### src/rtl/neopix_frame_arbiter.sv
// -----------------------------------------------------------------------------
// neopix_frame_arbiter
//
// Shares one NeoPixel bit serializer between NUM_CH frame buffers. A requesting
// channel is granted round-robin, its frame is read pixel by pixel from its
// buffer and handed to the serializer, and after the last pixel has been
// shifted out the line is held idle-low for LATCH_CLKS cycles so the LED
// strip latches. The grant stays up through that gap because GNT also routes
// the serializer output to the granted channel's DO pin.
//
// Ports
//   CLK        system clock, single domain
//   RESET      asynchronous active-high reset
//   REQ        per-channel "frame ready" level requests
//   GNT        one-hot grant / DO routing select
//   SEL        binary index of the granted channel
//   RD_EN      frame-buffer read strobe (one cycle per pixel)
//   ADDR       pixel index being read
//   RD_DATA    pixel word from the buffer, valid one cycle after RD_EN
//   PIX_DATA   pixel word presented to the serializer
//   PIX_VALID  PIX_DATA valid
//   PIX_READY  serializer accepts the word when PIX_VALID && PIX_READY
//   SER_BUSY   serializer still shifting bits
//   DONE       one-cycle pulse on the finished channel's bit
//   BUSY       high in every state except IDLE
// -----------------------------------------------------------------------------
module neopix_frame_arbiter #(
    parameter int NUM_LEDS   = 256,
    parameter int NUM_CH     = 2,
    parameter int LATCH_CLKS = 2600
) (
    input  logic                        CLK,
    input  logic                        RESET,
    input  logic [NUM_CH-1:0]           REQ,
    output logic [NUM_CH-1:0]           GNT,
    output logic [$clog2(NUM_CH)-1:0]   SEL,
    output logic                        RD_EN,
    output logic [$clog2(NUM_LEDS)-1:0] ADDR,
    input  logic [23:0]                 RD_DATA,
    output logic [23:0]                 PIX_DATA,
    output logic                        PIX_VALID,
    input  logic                        PIX_READY,
    input  logic                        SER_BUSY,
    output logic [NUM_CH-1:0]           DONE,
    output logic                        BUSY
);

    localparam int SW = $clog2(NUM_CH);
    localparam int AW = $clog2(NUM_LEDS);
    localparam int CW = (LATCH_CLKS > 1) ? $clog2(LATCH_CLKS) : 1;

    localparam logic [AW-1:0] LAST_PIX   = AW'(NUM_LEDS - 1);
    localparam logic [CW-1:0] LATCH_LOAD = CW'(LATCH_CLKS - 1);

    localparam logic [2:0] S_IDLE    = 3'd0;
    localparam logic [2:0] S_FETCH   = 3'd1;
    localparam logic [2:0] S_WAIT    = 3'd2;
    localparam logic [2:0] S_PRESENT = 3'd3;
    localparam logic [2:0] S_DRAIN   = 3'd4;
    localparam logic [2:0] S_LATCH   = 3'd5;

    logic [2:0]    state_r;
    logic [SW-1:0] last_r;      // last granted channel; search starts one past it
    logic [CW-1:0] cnt_r;       // latch-gap countdown
    logic          pick_found_s;
    logic [SW-1:0] pick_idx_s;

    // Round-robin search: first requester found walking from last+1 upwards
    // (with wrap), so the previous winner has the lowest priority.
    function automatic logic [SW:0] rr_pick(input logic [NUM_CH-1:0] req,
                                            input logic [SW-1:0]     last);
        logic [SW:0] res;
        int          c;
        res = '0;
        for (int i = 1; i <= NUM_CH; i++) begin
            c = int'(last) + i;
            if (c >= NUM_CH) begin
                c = c - NUM_CH;
            end else begin
                c = c;
            end
            if (!res[SW] && req[SW'(c)]) begin
                res = {1'b1, SW'(c)};
            end else begin
                res = res;
            end
        end
        return res;
    endfunction

    // Arbitration result for the current REQ vector and pointer.
    always_comb begin
        pick_found_s = 1'b0;
        pick_idx_s   = '0;
        {pick_found_s, pick_idx_s} = rr_pick(REQ, last_r);
    end

    // Frame sequencer: all outputs are registered here.
    always_ff @(posedge CLK or posedge RESET) begin
        if (RESET) begin
            state_r   <= S_IDLE;
            last_r    <= SW'(NUM_CH - 1);   // makes channel 0 the first choice
            cnt_r     <= '0;
            GNT       <= '0;
            SEL       <= '0;
            RD_EN     <= 1'b0;
            ADDR      <= '0;
            PIX_DATA  <= 24'h000000;
            PIX_VALID <= 1'b0;
            DONE      <= '0;
            BUSY      <= 1'b0;
        end else begin
            DONE <= '0;
            case (state_r)
                S_IDLE: begin
                    if (pick_found_s) begin
                        GNT     <= NUM_CH'(1'b1) << pick_idx_s;
                        SEL     <= pick_idx_s;
                        ADDR    <= '0;
                        RD_EN   <= 1'b1;
                        BUSY    <= 1'b1;
                        state_r <= S_FETCH;
                    end else begin
                        state_r <= S_IDLE;
                    end
                end
                S_FETCH: begin
                    // Read strobe was raised on entry; the buffer answers next cycle.
                    RD_EN   <= 1'b0;
                    state_r <= S_WAIT;
                end
                S_WAIT: begin
                    PIX_DATA  <= RD_DATA;
                    PIX_VALID <= 1'b1;
                    state_r   <= S_PRESENT;
                end
                S_PRESENT: begin
                    if (PIX_READY) begin
                        PIX_VALID <= 1'b0;
                        if (ADDR == LAST_PIX) begin
                            state_r <= S_DRAIN;
                        end else begin
                            ADDR    <= ADDR + AW'(1);
                            RD_EN   <= 1'b1;
                            state_r <= S_FETCH;
                        end
                    end else begin
                        state_r <= S_PRESENT;
                    end
                end
                S_DRAIN: begin
                    if (!SER_BUSY) begin
                        cnt_r   <= LATCH_LOAD;
                        state_r <= S_LATCH;
                    end else begin
                        state_r <= S_DRAIN;
                    end
                end
                S_LATCH: begin
                    // GNT stays up so the idle-low serializer keeps driving DO.
                    if (cnt_r == '0) begin
                        DONE    <= GNT;
                        GNT     <= '0;
                        last_r  <= SEL;
                        BUSY    <= 1'b0;
                        state_r <= S_IDLE;
                    end else begin
                        cnt_r   <= cnt_r - CW'(1);
                        state_r <= S_LATCH;
                    end
                end
                default: begin
                    state_r   <= S_IDLE;
                    GNT       <= '0;
                    RD_EN     <= 1'b0;
                    PIX_VALID <= 1'b0;
                    BUSY      <= 1'b0;
                end
            endcase
        end
    end

endmodule

### config.mk
export PLATFORM = ihp-sg13g2
export DESIGN_NAME = neopix_frame_arbiter
export DESIGN_NICKNAME = d
export VERILOG_FILES = /design/src/rtl/neopix_frame_arbiter.sv
export SDC_FILE = /design/constraint.sdc
export NUM_CORES = 1
export LEC_CHECK = 0
export ABC_AREA = 1
export BUFFER_PORTS_ARGS = -buffer_cell sg13g2_buf_2
export CORE_MARGIN = 20
export CORE_UTILIZATION = 40
export DETAILED_ROUTE_END_ITERATION = 8
export REMOVE_ABC_BUFFERS = 1
export SYNTH_ARGS = -nofsm -noshare
export SYNTH_HDL_FRONTEND = slang
export SYNTH_SLANG_ARGS = --single-unit
### constraint.sdc
create_clock -name CLK -period 1.3 [get_ports CLK]
set_input_delay 0 -clock CLK [delete_from_list [all_inputs] [get_ports CLK]]
set_output_delay 0 -clock CLK [all_outputs]
set_load 0.01 [all_outputs]
# Word-level counts from Yosys, hierarchy flattened
# Index checks and enable logic that the tools add are counted.
[totals] output_inout_bits=40 word_cells=87 in_bits=30 ff_bits=56 latchBits=0 mem_bits_rw=0 memories=0 rom_bits=0
[op_classes] reduce_logical=16 shifts=1 bitwise=3 n_div=0 add_sub_neg=6 multipliers=0 order_cmp=4 n_mux=34 eq_ne=12
[op_table] cell="$mux W12" n=2
[op_table] cell="$mux W8" n=3
[op_table] cell="$pmux W12 S2" n=1
[op_table] cell="$pmux W3 S6" n=1
[op_table] cell="$pmux W8 S2" n=1
[op_table] cell="$mux W1" n=13
[op_table] cell="$logic_not A12 Y1" n=1
[op_table] cell="$mux W2" n=6
[op_table] cell="$ne A2 B2 Y1 const B" n=6
[op_table] cell="$sub A12 B1 Y12 const B" n=1
[op_table] cell="$mux W3" n=3
[op_table] cell="$pmux W1 S3" n=3
[op_table] cell="$add A8 B1 Y8 const B" n=1
[op_table] cell="$eq A8 B8 Y1 const B" n=1
[op_table] cell="$reduce_and A4 Y1" n=2
[op_table] cell="$reduce_or A4 Y1" n=2
[op_table] cell="$eq A3 B2 Y1 const B" n=2
[op_table] cell="$eq A3 B3 Y1 const B" n=2
[op_table] cell="$lt A1 B3 Y1 const B" n=2
[op_table] cell="$pmux W2 S3" n=1
[op_table] cell="$reduce_and A2 Y1" n=3
[op_table] cell="$reduce_and A3 Y1" n=2
[op_table] cell="$reduce_bool A2 Y1" n=2
[op_table] cell="$add A1 B2 Y3 const B" n=1
[op_table] cell="other kinds (11)" n=14

# Logic depth before layout (Yosys ltp)
# Gate-level depths: netlist of the first run.
[depth] word_depth=13 depth_mapped=10 mapped_depth_nobuf=10

# Least setup slack after synthesis of the first run
# No wires, ideal clock.
[synth_path] path_kind="reg-to-reg" startpoint="register ADDR[0]" endpoint="register ADDR[6]" required_ns=1.183 period_less_slack_ns=1.194 path_stages_with_launch=10 setup_ns=0.117 slack_ns=0.106 n_path_buf=1 arrival_ns=1.077 cell_sequence="dfrbpq_1 -> nand2_1 -> nor3_2 -> nand3_1 -> nor2b_1 -> nand3_1 -> nand3_1 -> buf_4 -> nand2_1 -> nand2_1"
[synth_between] elab_chain_len=4 word_cells_on_any_way=7 classes_between="add/sub: 1; eq/ne: 2; mux: 3; reduce/logical: 1"
[synth_lines] item="start, declared" line_no="38" source="output logic [$clog2(NUM_LEDS)-1:0] ADDR,"
[synth_lines] item="start signal, assigned" line_no="143" source="ADDR <= ADDR + AW'(1);"
[synth_lines] item="$add A8 B1 Y8" line_no="143"
[synth_lines] item="$mux W8" line_no="140" source="if (ADDR == LAST_PIX) begin"
[synth_lines] item="$mux W8" line_no="138" source="if (PIX_READY) begin"
[synth_lines] item="$pmux W8 S2" line_no="114" source="case (state_r)"
# Several ways; a longest one is shown, not always the timed one. The select of a mux whose other input is x is not followed.
# A chain may end at the register's enable or synchronous reset.

# Worst setup path after layout of the first run
[layout_path] startpoint="register cnt_r[1]" endpoint="register last_r"
[layout_between] elab_chain_len=2
[layout_lines] item="start, declared" line_no="64" source="logic [CW-1:0] cnt_r;"
[layout_lines] item="start signal, assigned" line_no="168" source="cnt_r <= cnt_r - CW'(1);"
[layout_lines] item="$logic_not A12 Y1" line_no="161" source="if (cnt_r == '0) begin"
[layout_lines] item="$reduce_and A2 Y1 (no line)"
[layout_lines] item="end signal, assigned" line_no="102" source="last_r <= SW'(NUM_CH - 1);"
[layout_lines] item="end, declared" line_no="63" source="logic [SW-1:0] last_r;"
# No other way between the ends.

==> results of run 1 <==
==> worst max-delay path: cells and delay by family, from the launching register on <==
family          cells  cell delay (ps)
simple gates        6              810
flops               1              210
compound gates      1               70
==> power groups by stage <==
stage / clock network, mW / logic (mW) / registers, mW
2_1_floorplan: 0 / 0.878 / 3.46
3_3_place_gp: 0 / 1.57 / 3.37
3_5_place_dp: 0 / 1.59 / 3.40
4_1_cts: 0.636 / 1.65 / 3.37
5_1_grt: 0.689 / 1.82 / 3.42
6_report: 0.607 / 1.65 / 3.38
==> routing by layer <==
metal   share of wire  GRT usage  vias to the layer above
Metal1              -          -                     1242
Metal2           0.55      0.153                     1020
Metal3           0.44     0.0881                       39
Metal4          0.016          0                        0
Metal5              0          0                        -
==> worst paths after layout <==
path / start / endpoint / slack, ps / cells after the start
max: cnt_r[1] / last_r / 90 / 7
min: SER_BUSY / cnt_r[11] / 20 / 4
max reg2reg: cnt_r[1] / last_r / 90 / 7
min reg2reg: SEL / last_r / 290 / 1
max in group asynchronous: RESET / ADDR[7] / 860 / 4
min in group asynchronous: RESET / PIX_DATA[14] / 160 / 3
==> what timing repair did <==
action	4_1_cts	5_1_grt
endpoints found under the hold margin	25	1
gates resized for setup	0	8
hold buffers	25	1
setup endpoints to repair	0	24
setup buffers	0	3
==> metrics by stage <==
stage	cell area, sq um	worst slack [ps]
after floorplan	4730	-915
after global placement	5590	113
after detailed placement	5590	44.9
after CTS	6130	12.4
after global routing	6190	-35.7
final	6190	92.0
==> logic make-up (layout without fill, tap and decap cells) <==
logic type	Yosys count	count (layout)	share of synthesized area
buffers and inverters	39	169	0.0542
AO/OA/AOI/OAI	18	18	0.0339
multiplexers	24	24	0.0904
flip-flops	56	56	0.569
AND/OR/NAND/NOR	146	146	0.252
==> state kept, by name, indices dropped and copies added, names as in the netlist <==
name       count
ADDR           8
BUSY           1
DONE           2
GNT            2
PIX_DATA      24
PIX_VALID      1
RD_EN          1
SEL            1
cnt_r         12
last_r         1
state_r        3
==> final cells by class <==
| cell class | count | area, sq um |
|---|---|---|
| clock buffers | 9 | 131 |
| fillers | 652 | 5390 |
| inverters | 32 | 176 |
| multi-input cells | 188 | 1820 |
| flip-flops and latches | 56 | 2750 |
| repair buffers | 128 | 1310 |
==> cell usage in the layout, fill, tap and decap left out, drive strengths merged <==
cell and n:
nor3 15, nand4 10, a21oi 12, nor2b 1, nand3 21, dlygate4sd3 26
buf 111, o21ai 6, dfrbpq 56, nand2 71, inv 32, nand3b 3
nor2 23, and2 2, mux2 24
==> Yosys cell counts, drive strengths merged <==
master | instances | area [sq um]
inv | 32 | 176
buf | 7 | 85.3
mux2 | 24 | 435
nand2 | 71 | 523
nand3b | 3 | 38.1
o21ai | 6 | 54.4
a21oi | 12 | 109
nor3 | 15 | 158
and2 | 2 | 18.1
nand3 | 21 | 191
nor2b | 1 | 9.07
nor2 | 23 | 171
nand4 | 10 | 109
dfrbpq | 56 | 2740
==> flow_summary.ini, run 1 <==
[run_status]
status = finished, final reports clean

[drt]
vias_per_cell = 5.57
routed_wl_microns = 9550
wl_per_cell_microns = 23.1
ant_nets = 0
drt-initial-drc-count = 82
dr_wl_metal3_microns = 4170
vias = 2301
wl_metal4_microns = 157
first_pass_iters = 4
drc = 0
wl_metal2_microns = 5220

[sta]
final_max_slew_viol_count = 0
hold_viol_final = 0
setup_violations = 0
holdWs_ps = 24.5
grt_setup_unrepaired = true
clock-skew-final_ps = 2.75
tightestPinTransition_ps = 259
fin_crit_ps = 1210
setup_tns_ps = 0
max_freq_mhz = 828
relSlewSlack = 0.897
finalCritPeriodShare = 0.929
drv_fanout = 0

[place]
dp_hpwl_microns = 7080
place.gp.congestion = 0.494
portBuffers = 68
place_inst = 375

[clock_tree]
clock_path_buffers = 2
cts_tree = done
cts_htree_levels = 3
cts_made_buffers = 9
clk_pin_slew_ps = 50
worstSkewPairLatency_ps = 230
cts_root_buf = buf_4
cts.sinks = 56

[cells_and_area]
layout-drive-gt1-share = 0.237
insertedDiodeCount = 0
area_growth_pct = 28.4
layout.nets = 445
final_core_util = 0.534
instances_no_fill = 413

[min_path]
hold_class = primary input to flip-flop

[setup_path]
slowest_delay_ps = 250
cp_common_cell = nor2_1
crit_path_end_kind = flip-flop
required_ps = 1410
crit_slowest_cell = nor2_1
critPathLaunchType = flip-flop
cp_cell_sequence = nor2_2, nand3_1, nor3_2, nand4_1, nor2_1, nor2_1, a21oi_1
arrival_ps = 1320
path_max_fanout = 5
worst-setup-path-type = flip-flop to flip-flop

[global_routing]
grt_pass1_vias = 2296
grt_pass1_wl_microns = 14600
overflow = 0
antenna_found_initial = 0
grtUsageTotal = 0.0583
grt_max_degree = 9

[floorplan]
well_tap_count = 0
dieHeight_microns = 150
core-area_sq_um = 11600
row_count = 28
die_w_microns = 150
die_area_sq_um = 22400
start_util = 0.416
ios = 70

[logic_synthesis]
syn_area_sq_um = 4820
ys_warn_count = 1
ys_types = 21
synth.avg_cell_area_sq_um = 17.0
synthCells = 283
ys_seq_area_frac = 0.569
synth-seq-cells = 56

[power_and_ir_drop]
power_frac_comb = 0.293
p_int_mw = 4.24
pwr_density_cell_nw_per_um2 = 910
clkPwrFrac = 0.108
vdd.ir_drop.worst_mv = 11.1
power_switching_mw = 1.40
sw_frac_of_total = 0.248
power_frac_seq = 0.599
p_leak_nw = 374
finalPower_mw = 5.63

[flow_run]
maxCapViolCount = 0
Power figures use the tool's default switching activity.
==> run 2: changes to the inputs <==
--- a/config.mk
+++ b/config.mk
@@ -10,6 +10,7 @@
 export CORE_MARGIN = 20
 export CORE_UTILIZATION = 40
 export DETAILED_ROUTE_END_ITERATION = 8
+export PLACE_DENSITY = 0.66
 export REMOVE_ABC_BUFFERS = 1
 export SYNTH_ARGS = -nofsm -noshare
 export SYNTH_HDL_FRONTEND = slang
==> constraint.sdc (replaced) <==
create_clock -name CLK -period 1.1 [get_ports CLK]
set_input_delay 0 -clock CLK [delete_from_list [all_inputs] [get_ports CLK]]
set_output_delay 0 -clock CLK [all_outputs]
set_load 0.01 [all_outputs]
==> flow_summary.ini, run 2 (synthesis gave the netlist of run 1 again) <==
[drt]
drt-initial-drc-count = 130
first_pass_iters = 4
routed_wl_microns = 9960
drc = 0
ant_nets = 0
wl_per_cell_microns = 22.3
vias = 2415
vias_per_cell = 5.40

[clock_tree]
cts_tree = done
worstSkewPairLatency_ps = 240
cts_htree_levels = 3
cts_made_buffers = 9
clk_pin_slew_ps = 50
cts.sinks = 56
cts_root_buf = buf_4
clock_path_buffers = 2

[power_and_ir_drop]
p_leak_nw = 354
pwr_density_cell_nw_per_um2 = 1050
vdd.ir_drop.worst_mv = 13.1

[floorplan]
ios = 70
dieHeight_microns = 150
row_count = 28
start_util = 0.416
die_w_microns = 150
core-area_sq_um = 11600
die_area_sq_um = 22400
well_tap_count = 0

[place]
place.gp.congestion = 0.500
place_inst = 402
portBuffers = 68
dp_hpwl_microns = 7500

[setup_path]
critPathLaunchType = flip-flop
path_max_fanout = 5
critical-path-top-delay-family = simple AND/OR/NAND/NOR gates
slowest_delay_ps = 190
crit_path_end_kind = flip-flop
cp_common_cell = nor2_2
arrival_ps = 1240
required_ps = 1210
cp_cell_sequence = nor2_2, nand3_1, nor3_2, nand4_1, buf_1, nor2_2, nor2_1, a21oi_1
worst-setup-path-type = flip-flop to flip-flop
critPathBufInv = 1
crit_slowest_cell = dfrbpq_2

[cells_and_area]
nFillCells = 620
insertedDiodeCount = 0
regMostFlops = PIX_DATA
layout-drive-gt1-share = 0.311
reg.largest.list = PIX_DATA x24, cnt_r x12, ADDR x8
layout_common_cells = buf_2, dfrbpq_1, nand2_1, buf_1, inv_1
layout.nets = 479
mostFrequentLayoutCell = buf_2
multi_input_area_sq_um = 1930
instances_no_fill = 447
regArea_sq_um = 2750
area_growth_pct = 37.5
largest_reg_flops = 24

[global_routing]
overflow = 0
grt_pass1_wl_microns = 15200
grtUsageTotal = 0.0616
grt_max_degree = 9
grt_pass1_vias = 2464
antenna_found_initial = 0

[sta]
drv_fanout = 0
finalCritPeriodShare = 1.02
relSlewSlack = 0.912
clock-skew-final_ps = 5.75
fin_crit_ps = 1120
layout_setup_ws_ps = -23.8
max_freq_mhz = 890
final_max_slew_viol_count = 0
setup_violations = 11
holdWs_ps = 66.1
tightestPinTransition_ps = 220
hold_viol_final = 0
grt_setup_unrepaired = true

[run_status]
status = finished with violations
failed_checks = negative setup slack

[min_path]
hold_class = primary input to async pin

[flow_run]
maxCapViolCount = 0
==> run 2: power by group <==
| part | internal, mW | total (mW) | switching [mW] |
|---|---|---|---|
| registers | 3.73 | 3.97 | 0.242 |
| logic | 1.17 | 2.24 | 1.06 |
| clock network | 0.302 | 0.727 | 0.425 |
==> run 2: final cells by class <==
cell class,instances,share of cell area
Inverter,32,0.0271
Sequential cell,56,0.416
Clock buffer,9,0.0197
Multi-Input combinational cell,188,0.291
Timing Repair Buffer,162,0.246
==> run 2: per-stage QoR <==
step            util  total power, mW  TNS (ps)  cell area, sq um  worst slack, ps
2_1_floorplan      -             5.13    -37220              4730            -1110
6_report       0.572             6.93     -92.8              6630            -23.8
5_1_grt        0.572             7.31     -2370              6630             -124
3_5_place_dp   0.503             6.06      -345              5830            -22.4
4_1_cts        0.561             6.87     -6.10              6500            -4.45
3_3_place_gp   0.503             6.00         0              5830             13.6
==> run 2: repair_timing <==
item / in CTS / in global routing
gates cloned: 0 / 0
pin swaps: 6 / 6
endpoints found under the hold margin: 26 / 1
setup buffers: 8 / 4
hold buffers: 26 / 1
setup endpoints to repair: 34 / 45
resized for setup: 13 / 37
==> run 2: layer usage <==
layer	vias to the layer above	part of all wire	track usage	wire, microns
Metal1	1307	-	-	-
Metal3	29	0.43	0.0937	4320
Metal2	1079	0.54	0.161	5410
Metal4	0	0.024	0	238
Metal5	-	0	0	0
==> run 2: final timing paths <==
check,slack (ps),endpoint,start,cells after the start
setup reg to reg,-20,last_r,cnt_r[1],8
min in group CLK,290,last_r,SEL,1
hold / removal,70,PIX_DATA[13],RESET,2
setup / recovery,-20,last_r,cnt_r[1],8
hold reg to reg,290,last_r,SEL,1
max in group asynchronous,620,DONE[1],RESET,4
==> run 2: worst register-to-register path: cells and delay by family (launching register included) <==
kind | cells | stage delay [ps]
flip-flops | 1 | 190
AO/OA/AOI/OAI | 1 | 60
AND/OR/NAND/NOR | 6 | 620
buffers and inverters | 1 | 120
==> run 3: changes to the inputs <==
--- a/config.mk
+++ b/config.mk
@@ -8,9 +8,9 @@
 export ABC_AREA = 1
 export BUFFER_PORTS_ARGS = -buffer_cell sg13g2_buf_2
 export CORE_MARGIN = 20
-export CORE_UTILIZATION = 40
+export CORE_UTILIZATION = 48
 export DETAILED_ROUTE_END_ITERATION = 8
-export PLACE_DENSITY = 0.66
+export PLACE_DENSITY = 0.77
 export REMOVE_ABC_BUFFERS = 1
 export SYNTH_ARGS = -nofsm -noshare
 export SYNTH_HDL_FRONTEND = slang
==> flow_summary.ini, run 3 (synthesis gave the netlist of run 1 again) <==
[power_and_ir_drop]
pwr_density_cell_nw_per_um2 = 1050
finalPower_mw = 6.93
p_leak_nw = 229
vdd.ir_drop.worst_mv = 9.60

[floorplan]
start_util = 0.511
well_tap_count = 0
ios = 70
dieHeight_microns = 140
die_area_sq_um = 19700
row_count = 25
core-area_sq_um = 9430
die_w_microns = 140

[place]
dp_hpwl_microns = 7690
place.gp.congestion = 0.528
portBuffers = 68

[min_path]
hp-start = REQ[0]
hold_class = primary input to flip-flop
whs_endpoint = GNT[0]
hold_path_depth = 4

[sta]
finalCritPeriodShare = 1.08
final_max_slew_viol_count = 0
layout_setup_ws_ps = -83.8
setup_violations = 21
tightestPinTransition_ps = 227
clock-skew-final_ps = 8.25
relSlewSlack = 0.910
fin_crit_ps = 1180
hold_viol_final = 0
holdWs_ps = 26.6
grt_setup_unrepaired = true
drv_fanout = 0
max_freq_mhz = 845

[drt]
ant_nets = 0
first_pass_iters = 4
drt-initial-drc-count = 142
routed_wl_microns = 10800
vias = 2504
vias_per_cell = 5.67
drc = 0
wl_per_cell_microns = 24.4

[cells_and_area]
mostFrequentLayoutCell = buf_2
multi_input_area_sq_um = 1950
layout-drive-gt1-share = 0.319
largest_reg_flops = 24
regMostFlops = PIX_DATA
nFillCells = 411
regArea_sq_um = 2750
insertedDiodeCount = 0
reg.largest.list = PIX_DATA x24, cnt_r x12, ADDR x8
layout.nets = 474
layout_common_cells = buf_2, dfrbpq_1, buf_1
area_growth_pct = 37.3

[flow_run]
maxCapViolCount = 0

[setup_path]
timing.rr.start = cnt_r[1]
required_ps = 1220
arrival_ps = 1300
critPathLaunchType = flip-flop
r2r_cells = 8
r2r_end = cnt_r[1]
path_max_fanout = 5
r2r_slack_ps = -80
crit_path_end_kind = flip-flop
worst-setup-path-type = flip-flop to flip-flop

[clock_tree]
cts_tree = done
cts.sinks = 56
worstSkewPairLatency_ps = 240
clk_pin_slew_ps = 50
cts_made_buffers = 9
clock_path_buffers = 2
cts_htree_levels = 3
cts_root_buf = buf_4

[global_routing]
grt_max_degree = 9
overflow = 0
antenna_found_initial = 0
grtUsageTotal = 0.0740
grt_pass1_vias = 2510
grt_pass1_wl_microns = 16300

[run_status]
status = finished with violations
failed_checks = negative setup slack
[run 3: changes by cell type in the layout (fill, tap and decap cells not counted), moves of 2 or more]
cell / delta
buf_2: -4
nand2_1: -7
buf_8: +3
nand2_2: +7
dlygate4sd3_1: -2
[run 3: layout make-up]
cell class	count	share of cell area
multi-input combinational	188	0.294
clock buffer	9	0.0197
inverter	32	0.0269
timing repair buffer	157	0.244
sequential	56	0.416
[run 3: worst max path at each step]
stage               startpoint    endpoint  slack (ps)  cells past startpoint
finish                cnt_r[1]    cnt_r[1]         -80                      8
global route          cnt_r[1]    cnt_r[1]        -160                      8
CTS                   cnt_r[0]    cnt_r[5]         -30                      9
detailed placement     ADDR[2]     ADDR[4]         -40                      9
global placement       ADDR[1]  state_r[0]         -10                      6
floorplan           state_r[1]     ADDR[6]       -1110                      8
[run 3: metal layers]
layer / vias to the layer above / track usage / wire (microns)
Metal1: 1297 / - / -
Metal2: 1147 / 0.203 / 6270
Metal3: 60 / 0.105 / 4230
Metal4: 0 / 0 / 287
Metal5: - / 0 / 0
[run 3: through the flow]
stage | std cells | setup slack, ps | util | cell area, sq um | setup TNS [ps]
2_1_floorplan | 276 | -1110 | - | 4730 | -37220
3_5_place_dp | 397 | -42.0 | 0.614 | 5800 | -318
5_1_grt | 442 | -157 | 0.702 | 6620 | -2900
3_3_place_gp | 397 | -13.2 | 0.614 | 5800 | -13.2
4_1_cts | 437 | -33.8 | 0.683 | 6450 | -250
6_report | 442 | -83.8 | 0.702 | 6620 | -688
[run 3: worst max-delay path, cell delays in order (launching register included)]
cell	delay, ps
dfrbpq_2	200
nor2_2	60
nand3_1	110
nor3_2	110
nand4_1	160
nand2_2	120
buf_2	130
nand3_1	120
nand2_2	60
[run 3: repair_timing]
item / 4_1_cts / 5_1_grt
hold buffers: 25 / 0
pin swaps: 3 / 7
setup buffers: 6 / 5
hold endpoints to repair: 25 / 0
endpoints found under the setup margin: 28 / 49
gates resized for setup: 16 / 36
[run 3: report_power, final]
part / total, mW / internal [mW] / switching [mW]
Combinational: 2.20 / 1.10 / 1.10
Sequential: 3.99 / 3.72 / 0.269
Clock: 0.732 / 0.303 / 0.429
